--- config.mk ---
export PLATFORM = asap7
export DESIGN_NAME = seq_divider
export DESIGN_NICKNAME = d
export VERILOG_FILES = /design/src/rtl/seq_divider.sv
export SDC_FILE = /design/constraint.sdc
export NUM_CORES = 1
export LEC_CHECK = 0
export BUFFER_PORTS_ARGS = -buffer_cell BUFx3_ASAP7_75t_R
export CAP_MARGIN = 20
export CORE_ASPECT_RATIO = 0.7
export CORE_MARGIN = 1
export CORE_UTILIZATION = 50
export CORNER = TC
export DETAILED_ROUTE_END_ITERATION = 12
export GPL_ROUTABILITY_DRIVEN = 0
export HOLD_SLACK_MARGIN = 3.0
export PLACE_DENSITY = 0.71
export SLEW_MARGIN = 20
export SYNTH_ARGS = -nofsm -noshare
export SYNTH_HDL_FRONTEND = slang
export SYNTH_SLANG_ARGS = --single-unit
--- constraint.sdc ---
# times in ps, capacitances in fF
create_clock -name clk -period 940 [get_ports clk]
set_input_delay 47 -clock clk [delete_from_list [all_inputs] [get_ports clk]]
set_output_delay 47 -clock clk [all_outputs]
set_load 5 [all_outputs]
--- src/rtl/seq_divider.sv ---
// Multi-cycle restoring divider: one quotient bit per clock, signed or unsigned
// operands, start/busy/done handshake with divide-by-zero and overflow flags.
module seq_divider #(
  parameter int WIDTH = 16
) (
  input  logic             clk,
  input  logic             rst_n,
  input  logic             start,
  input  logic             signed_op,
  input  logic [WIDTH-1:0] dividend,
  input  logic [WIDTH-1:0] divisor,
  output logic             busy,
  output logic             done,
  output logic [WIDTH-1:0] quotient,
  output logic [WIDTH-1:0] remainder,
  output logic             div_by_zero,
  output logic             ovF
);

  localparam int CW = $clog2(WIDTH);

  typedef enum logic [1:0] {
    IDLE,
    RUN,
    FIX
  } state_t;

  state_t           state, state_next;
  logic [CW-1:0]    cnt;
  logic [WIDTH-1:0] pr;
  logic [WIDTH-1:0] wd;
  logic [WIDTH-1:0] dsr;
  logic [WIDTH-1:0] orig;
  logic             neg_q, neg_r, dz, ov;

  logic [WIDTH:0]   shifted, trial;
  logic             q_bit;
  logic [WIDTH-1:0] dvd_abs, dsr_abs, q_fix, r_fix;
  logic             last;
  logic             zero_div, ov_case;

  assign last     = (cnt == CW'(WIDTH - 1));
  assign zero_div = (divisor == '0);
  assign ov_case  = signed_op && (dividend == {1'b1, {(WIDTH-1){1'b0}}}) && (divisor == '1);

  // The remainder always fits WIDTH bits, so only the shifted value and the
  // trial difference need the extra bit; bit WIDTH of trial is the borrow.
  always_comb begin
    dvd_abs = (signed_op && dividend[WIDTH-1]) ? -dividend : dividend;
    dsr_abs = (signed_op && divisor[WIDTH-1])  ? -divisor  : divisor;
    shifted = {pr, wd[WIDTH-1]};
    trial   = shifted - {1'b0, dsr};
    q_bit   = ~trial[WIDTH];
    q_fix   = neg_q ? -wd : wd;
    r_fix   = neg_r ? -pr : pr;
  end

  always_ff @(posedge clk or negedge rst_n) begin
    if (!rst_n) state <= IDLE;
    else        state <= state_next;
  end

  always_comb begin
    state_next = state;
    case (state)
      IDLE:    if (start) state_next = zero_div ? FIX : RUN;
      RUN:     if (last)  state_next = FIX;
      FIX:     state_next = IDLE;
      default: state_next = IDLE;
    endcase
  end

  always_ff @(posedge clk or negedge rst_n) begin
    if (!rst_n) begin
      cnt         <= '0;
      pr          <= '0;
      wd          <= '0;
      dsr         <= '0;
      orig        <= '0;
      neg_q       <= 1'b0;
      neg_r       <= 1'b0;
      dz          <= 1'b0;
      ov          <= 1'b0;
      busy        <= 1'b0;
      done        <= 1'b0;
      quotient    <= '0;
      remainder   <= '0;
      div_by_zero <= 1'b0;
      ovF         <= 1'b0;
    end else begin
      done <= 1'b0;
      case (state)
        IDLE: begin
          if (start) begin
            orig  <= dividend;
            wd    <= dvd_abs;
            dsr   <= dsr_abs;
            neg_q <= signed_op && (dividend[WIDTH-1] ^ divisor[WIDTH-1]);
            neg_r <= signed_op && dividend[WIDTH-1];
            dz    <= zero_div;
            ov    <= ov_case;
            cnt   <= '0;
            pr    <= '0;
            busy  <= 1'b1;
          end
        end
        RUN: begin
          pr  <= q_bit ? trial[WIDTH-1:0] : shifted[WIDTH-1:0];
          wd  <= {wd[WIDTH-2:0], q_bit};
          cnt <= cnt + 1'b1;
        end
        FIX: begin
          busy        <= 1'b0;
          done        <= 1'b1;
          quotient    <= dz ? '1   : q_fix;
          remainder   <= dz ? orig : r_fix;
          div_by_zero <= dz;
          ovF         <= ov;
        end
        default: ;
      endcase
    end
  end

endmodule
# == Word level (Yosys, flattened, before mapping) ==
# Index checks and enable logic that the tools add are counted.
# word_totals
regBits,110
inputBits,36
out_inout_bits,36
wordCells,64
# classes
n_addsub,6
eq_ne,7
mux,20
bitwise,2
reduce_logical,13
# ops
op,count
16-bit 2-to-1 mux,9
16-bit negator,4
16-bit case mux with 2 select lines,2
"16-bit equality test, second input constant",2
17-bit by 16-bit subtractor with 17-bit output,1
16-bit zero test,1
4-bit case mux with 2 select lines,1
2-bit AND reduction,4
2-bit 2-to-1 mux,3
1-bit logical AND,5
"4-bit by 1-bit adder with 4-bit output, second input constant",1
"4-bit equality test, second input constant",1
4-bit 2-to-1 mux,1
"2-bit != test, second input constant",2
2-bit case mux with 2 select lines,1
2-bit nonzero test,2
"2-bit by 1-bit equality test with 1-bit output, second input constant",1
"2-bit equality test, second input constant",1
2-bit zero test,1
1-bit 2-to-1 mux,2
1-bit case mux with 2 select lines,1
1-bit NOT,1
1-bit XOR,1

# == Logic depth before layout (Yosys ltp) ==
# logic_depth
ltp_word,4
depth_mapped,11
ltp_nobuf,10

# == Worst setup path before layout ==
# Ideal clock, no wire load.
# synth_path
kind,flip-flop to flip-flop
startpoint,register wd[15]
endpoint,register pr[14]
setup_time_ps,8.5
arrival_time_ps,387.7
t_required_ps,931.5
path_slack_ps,543.8
stages_incl_launch_ff,12
n_path_buf,1
synth_period_minus_slack_ps,396.2
path_cell_list,DFFASRHQNx1 INVx1 NOR2x1 FAx1 MAJx2 OA211x2 OAI21x1 AO21x1 AND2x2 BUFx2 AO32x1 AO21x1
# synth_between
elab_chain_len,3
# synth_lines
item,line_no,rtl
start: declaration,31,logic [WIDTH-1:0] wd;
start signal: assignment,96,wd <= dvd_abs;
start signal: assignment,109,"wd <= {wd[WIDTH-2:0], q_bit};"
17-bit by 16-bit subtractor with 17-bit output,52,"trial = shifted - {1'b0, dsr};"
16-bit 2-to-1 mux,108,pr <= q_bit ? trial[WIDTH-1:0] : shifted[WIDTH-1:0];
16-bit case mux with 2 select lines,92,case (state)
end signal: assignment,108,
end: declaration,30,logic [WIDTH-1:0] pr;
# Every way passes these cells.
# A chain may end at the register's enable or synchronous reset.

# == Final worst setup path ==
# layout_path
startpoint,register state[1]
endpoint,register remainder[3]
# layout_between
elab_chain_len,1
# layout_lines
item,line_no,rtl
start: declaration,28,"state_t state, state_next;"
start signal: assignment,60,else state <= state_next;
2-bit equality test,92,
end signal: assignment,116,remainder <= dz ? orig : r_fix;
end: declaration,15,"output logic [WIDTH-1:0] remainder,"
# Every way passes these cells.

==> insert_results.sql <==
INSERT INTO impl_metrics (metric_group, metric, value, unit) VALUES
('run_status', 'status', 'complete, no violations', ''),
('detailed_routing', 'remaining_drc_errors', '0', ''),
('critical_path', 'reg2reg_setup_slack', '474', 'ps'),
('cts', 'numClockSinks', '110', ''),
('cts', 'insertion_delay_of_the_later_clocked_pin_in_the_worst_skew_pair', '73', 'ps'),
('critical_path', 'rr_worst_depth', '6', ''),
('logic_synthesis', 'synthDominantAreaCellType', 'DFFASRHQNx1_ASAP7_75t_R', ''),
('power_and_ir_drop', 'vdd.ir_drop.worst', '0.00176', 'V'),
('logic_synthesis', 'ys_async_rst_share', '100', '%'),
('cells_and_area', 'design_area', '123', 'um2'),
('logic_synthesis', 'netlist_area', '107', 'um2'),
('die', 'dieHeight', '14.3', 'um'),
('sta', 'finalWorstSetupSlack', '474', 'ps'),
('cells_and_area', 'area_growth_syn_to_layout', '14.2', '%'),
('job', 'drv.max_cap_violation_count', '0', ''),
('critical_path', 'worstReg2RegStart', 'state[1]', ''),
('cts', 'tritoncts_clock_tree', 'built', ''),
('global_route', 'globalRouteOverflowTotal', '0', ''),
('global_route', 'grt_start_max_net_pins', '69', ''),
('detailed_routing', 'final_antenna_net_count', '0', ''),
('critical_path', 'critical_path_peak_fanout', '33', ''),
('cells_and_area', 'layoutNonFillerInstCount', '1032', ''),
('detailed_routing', 'number_of_design_rule_violations_left_by_the_first_detailed_router_iteration', '238', ''),
('placed_design', 'dpl-instance-area', '119', 'um2'),
('detailed_routing', 'routed.top_layer', 'M5', ''),
('sta', 'hold_viol', '0', ''),
('power_and_ir_drop', 'p_per_area', '7290', 'mW/mm2'),
('logic_synthesis', 'syn_area_per_cell', '0.142', 'um2'),
('hold_path', 'holdPathEnd', 'dsr[13]', ''),
('logic_synthesis', 'synth_top_area_share', '38.8', '%'),
('logic_synthesis', 'synthesis.yosys.warnings', '1', ''),
('die', 'die_x_extent', '19.5', 'um'),
('sta', 'skew', '7.03', 'ps'),
('logic_synthesis', 'yosys-top-cells-area', 'DFFASRHQNx1_ASAP7_75t_R, XNOR2x2_ASAP7_75t_R, AO21x1_ASAP7_75t_R, OA21x2_ASAP7_75t_R, NAND2x1_ASAP7_75t_R', ''),
('detailed_routing', 'routed_wl', '2230', 'um'),
('placed_design', 'numPortBuffers', '71', ''),
('critical_path', 'cp_data_required_time', '990', 'ps'),
('critical_path', 'cp-end-kind', 'register', ''),
('global_route', 'overall_routing_resource_usage', '9.68', '%'),
('placed_design', 'post-place-cells', '995', ''),
('hold_path', 'timing.hold.worst.start', 'divisor[13]', ''),
('detailed_routing', 'm2Wirelength', '973', 'um'),
('cts', 'worst_setup_hold_path_clk_slew', '34', 'ps'),
('placed_design', 'detailed_place_hpwl', '1700', 'um'),
('die', 'area_of_the_core', '212', 'um2'),
('detailed_routing', 'm4_wirelength', '270', 'um'),
('critical_path', 'crit-reg2reg-capture', 'remainder[3]', ''),
('logic_synthesis', 'synth_cell_type_count', '31', ''),
('logic_synthesis', 'postSynthRegisterBits', '110', ''),
('critical_path', 'path_class', 'reg2reg', ''),
('cts', 'cts_made_buffers', '9', ''),
('hold_path', 'whs_path_depth', '4', ''),
('logic_synthesis', 'ys_seq_area_share', '38.8', '%'),
('sta', 'hold-worst-slack', '7.09', 'ps'),
('placed_design', 'pre_cts_ws', '487', 'ps'),
('power_and_ir_drop', 'design_power_total', '894', 'uW'),
('cells_and_area', 'post_route_cells_drive_above_1_share', '35.6', '%'),
('sta', 'max_clock_freq', '2150', 'MHz'),
('cts', 'cts_root_buffer', 'BUFx4_ASAP7_75t_R', ''),
('sta', 'finalSetupViolCount', '0', ''),
('die', 'ios', '72', ''),
('die', 'core.rowCount', '45', ''),
('critical_path', 'worst_ep_arrival_time', '516', 'ps'),
('sta', 'finalCriticalPeriod', '466', 'ps'),
('die', 'floorplan.die_area', '278', 'um2'),
('power_and_ir_drop', 'p_leak', '86.1', 'nW'),
('cells_and_area', 'postLayoutCoreUtil', '57.9', '%'),
('logic_synthesis', 'synthFlopType', 'DFFASRHQNx1_ASAP7_75t_R', ''),
('detailed_routing', 'via_per_inst', '7.43', ''),
('die', 'initial_utilization', '50.7', '%'),
('sta', 'rsz0062_at_grt', 'false', '');
[worst max-delay path: stages, from the launching register on]
cell	delay, ps
DFFASRHQNx1_ASAP7_75t_R	121
INVx1_ASAP7_75t_R	31
NAND2x1_ASAP7_75t_R	21
BUFx3_ASAP7_75t_R	63
INVx1_ASAP7_75t_R	98
OA211x2_ASAP7_75t_R	80
AOI21x1_ASAP7_75t_R	14
[area by class of cell]
cell class | instances | area, um2
Fill cell | 1189 | 89.3
Multi-Input combinational cell | 531 | 59.5
Sequential cell | 110 | 41.7
Timing Repair Buffer | 97 | 8.18
Tie cell | 110 | 4.81
Inverter | 78 | 3.41
Tap cell | 90 | 2.62
Clock inverter | 7 | 1.47
Clock buffer | 9 | 0.919
[repair_timing]
item / 4_1_cts / 5_1_grt
gates resized for setup: 0 / 0
endpoints found under the setup margin: 0 / 0
hold buffers: 20 / 1
hold endpoints to repair: 61 / 2
[routing by layer]
layer | GRT usage [%] | up-vias
M3 | 16.2 | 514
M2 | 27.0 | 4243
M7 | 0 | -
M5 | 1.75 | 0
M6 | 0 | 0
M1 | - | 2866
M4 | 2.95 | 42
[logic make-up (layout without fill, tap and decap cells)]
group	Yosys count	after routing	synth area share [%]
AO/OA/AOI/OAI	243	243	25.3
flip-flops	110	110	38.8
AND/OR/NAND/NOR	195	195	16.3
adder cells (fa/ha/maj)	3	3	0.434
buffers and inverters	115	191	5.69
other	1	110	0.0407
XOR/XNOR	90	90	13.4
[cell usage in the layout, fill, tap and decap left out, types with 24 or more instances in the layout]
cell                     instances
NOR2x1_ASAP7_75t_R              30
AND3x1_ASAP7_75t_R              25
TIEHIx1_ASAP7_75t_R            110
AO21x1_ASAP7_75t_R              68
OR2x2_ASAP7_75t_R               24
NAND2x1_ASAP7_75t_R             44
XNOR2x2_ASAP7_75t_R             85
DFFASRHQNx1_ASAP7_75t_R        110
BUFx3_ASAP7_75t_R               76
OAI21x1_ASAP7_75t_R             25
OA21x2_ASAP7_75t_R              52
AND2x2_ASAP7_75t_R              34
INVx1_ASAP7_75t_R               78
[Yosys cell counts (5+ instances only)]
cell / number
AND2x2_ASAP7_75t_R: 34
OR2x2_ASAP7_75t_R: 24
NOR2x1_ASAP7_75t_R: 30
AO21x1_ASAP7_75t_R: 68
AO32x1_ASAP7_75t_R: 21
AND4x1_ASAP7_75t_R: 10
AOI22x1_ASAP7_75t_R: 21
XOR2x2_ASAP7_75t_R: 5
INVx1_ASAP7_75t_R: 78
OA211x2_ASAP7_75t_R: 17
AO22x1_ASAP7_75t_R: 9
XNOR2x2_ASAP7_75t_R: 85
OAI21x1_ASAP7_75t_R: 25
NAND2x1_ASAP7_75t_R: 44
AOI21x1_ASAP7_75t_R: 10
DFFASRHQNx1_ASAP7_75t_R: 110
AO221x1_ASAP7_75t_R: 15
BUFx2_ASAP7_75t_R: 37
AND3x1_ASAP7_75t_R: 25
OA21x2_ASAP7_75t_R: 52
OR3x1_ASAP7_75t_R: 18
[how the worst max path moves through the flow]
stage,start,endpoint,slack [ps],cells after the start
after floorplan,wd[15],pr[14],544,11
after global placement,state[1],remainder[3],494,6
after detailed placement,state[1],remainder[3],487,6
after CTS,state[1],remainder[3],485,6
after global routing,state[1],remainder[5],457,6
final,state[1],remainder[3],474,6
[sequential cells by signal (all words and copies together), names as in the netlist, 2 cells and up]
| name | count |
|---|---|
| orig | 16 |
| pr | 16 |
| remainder | 16 |
| dsr | 16 |
| state | 2 |
| wd | 16 |
| cnt | 4 |
| quotient | 16 |
[power breakdown]
part	internal (mW)	switching (mW)	leakage [nW]
Combinational	0.263	0.249	64.7
Sequential	0.223	0.0815	19.1
Clock	0.0236	0.0547	2.22
Total	0.509	0.385	86.1
Note: power is estimated with default switching activity, not from simulation.
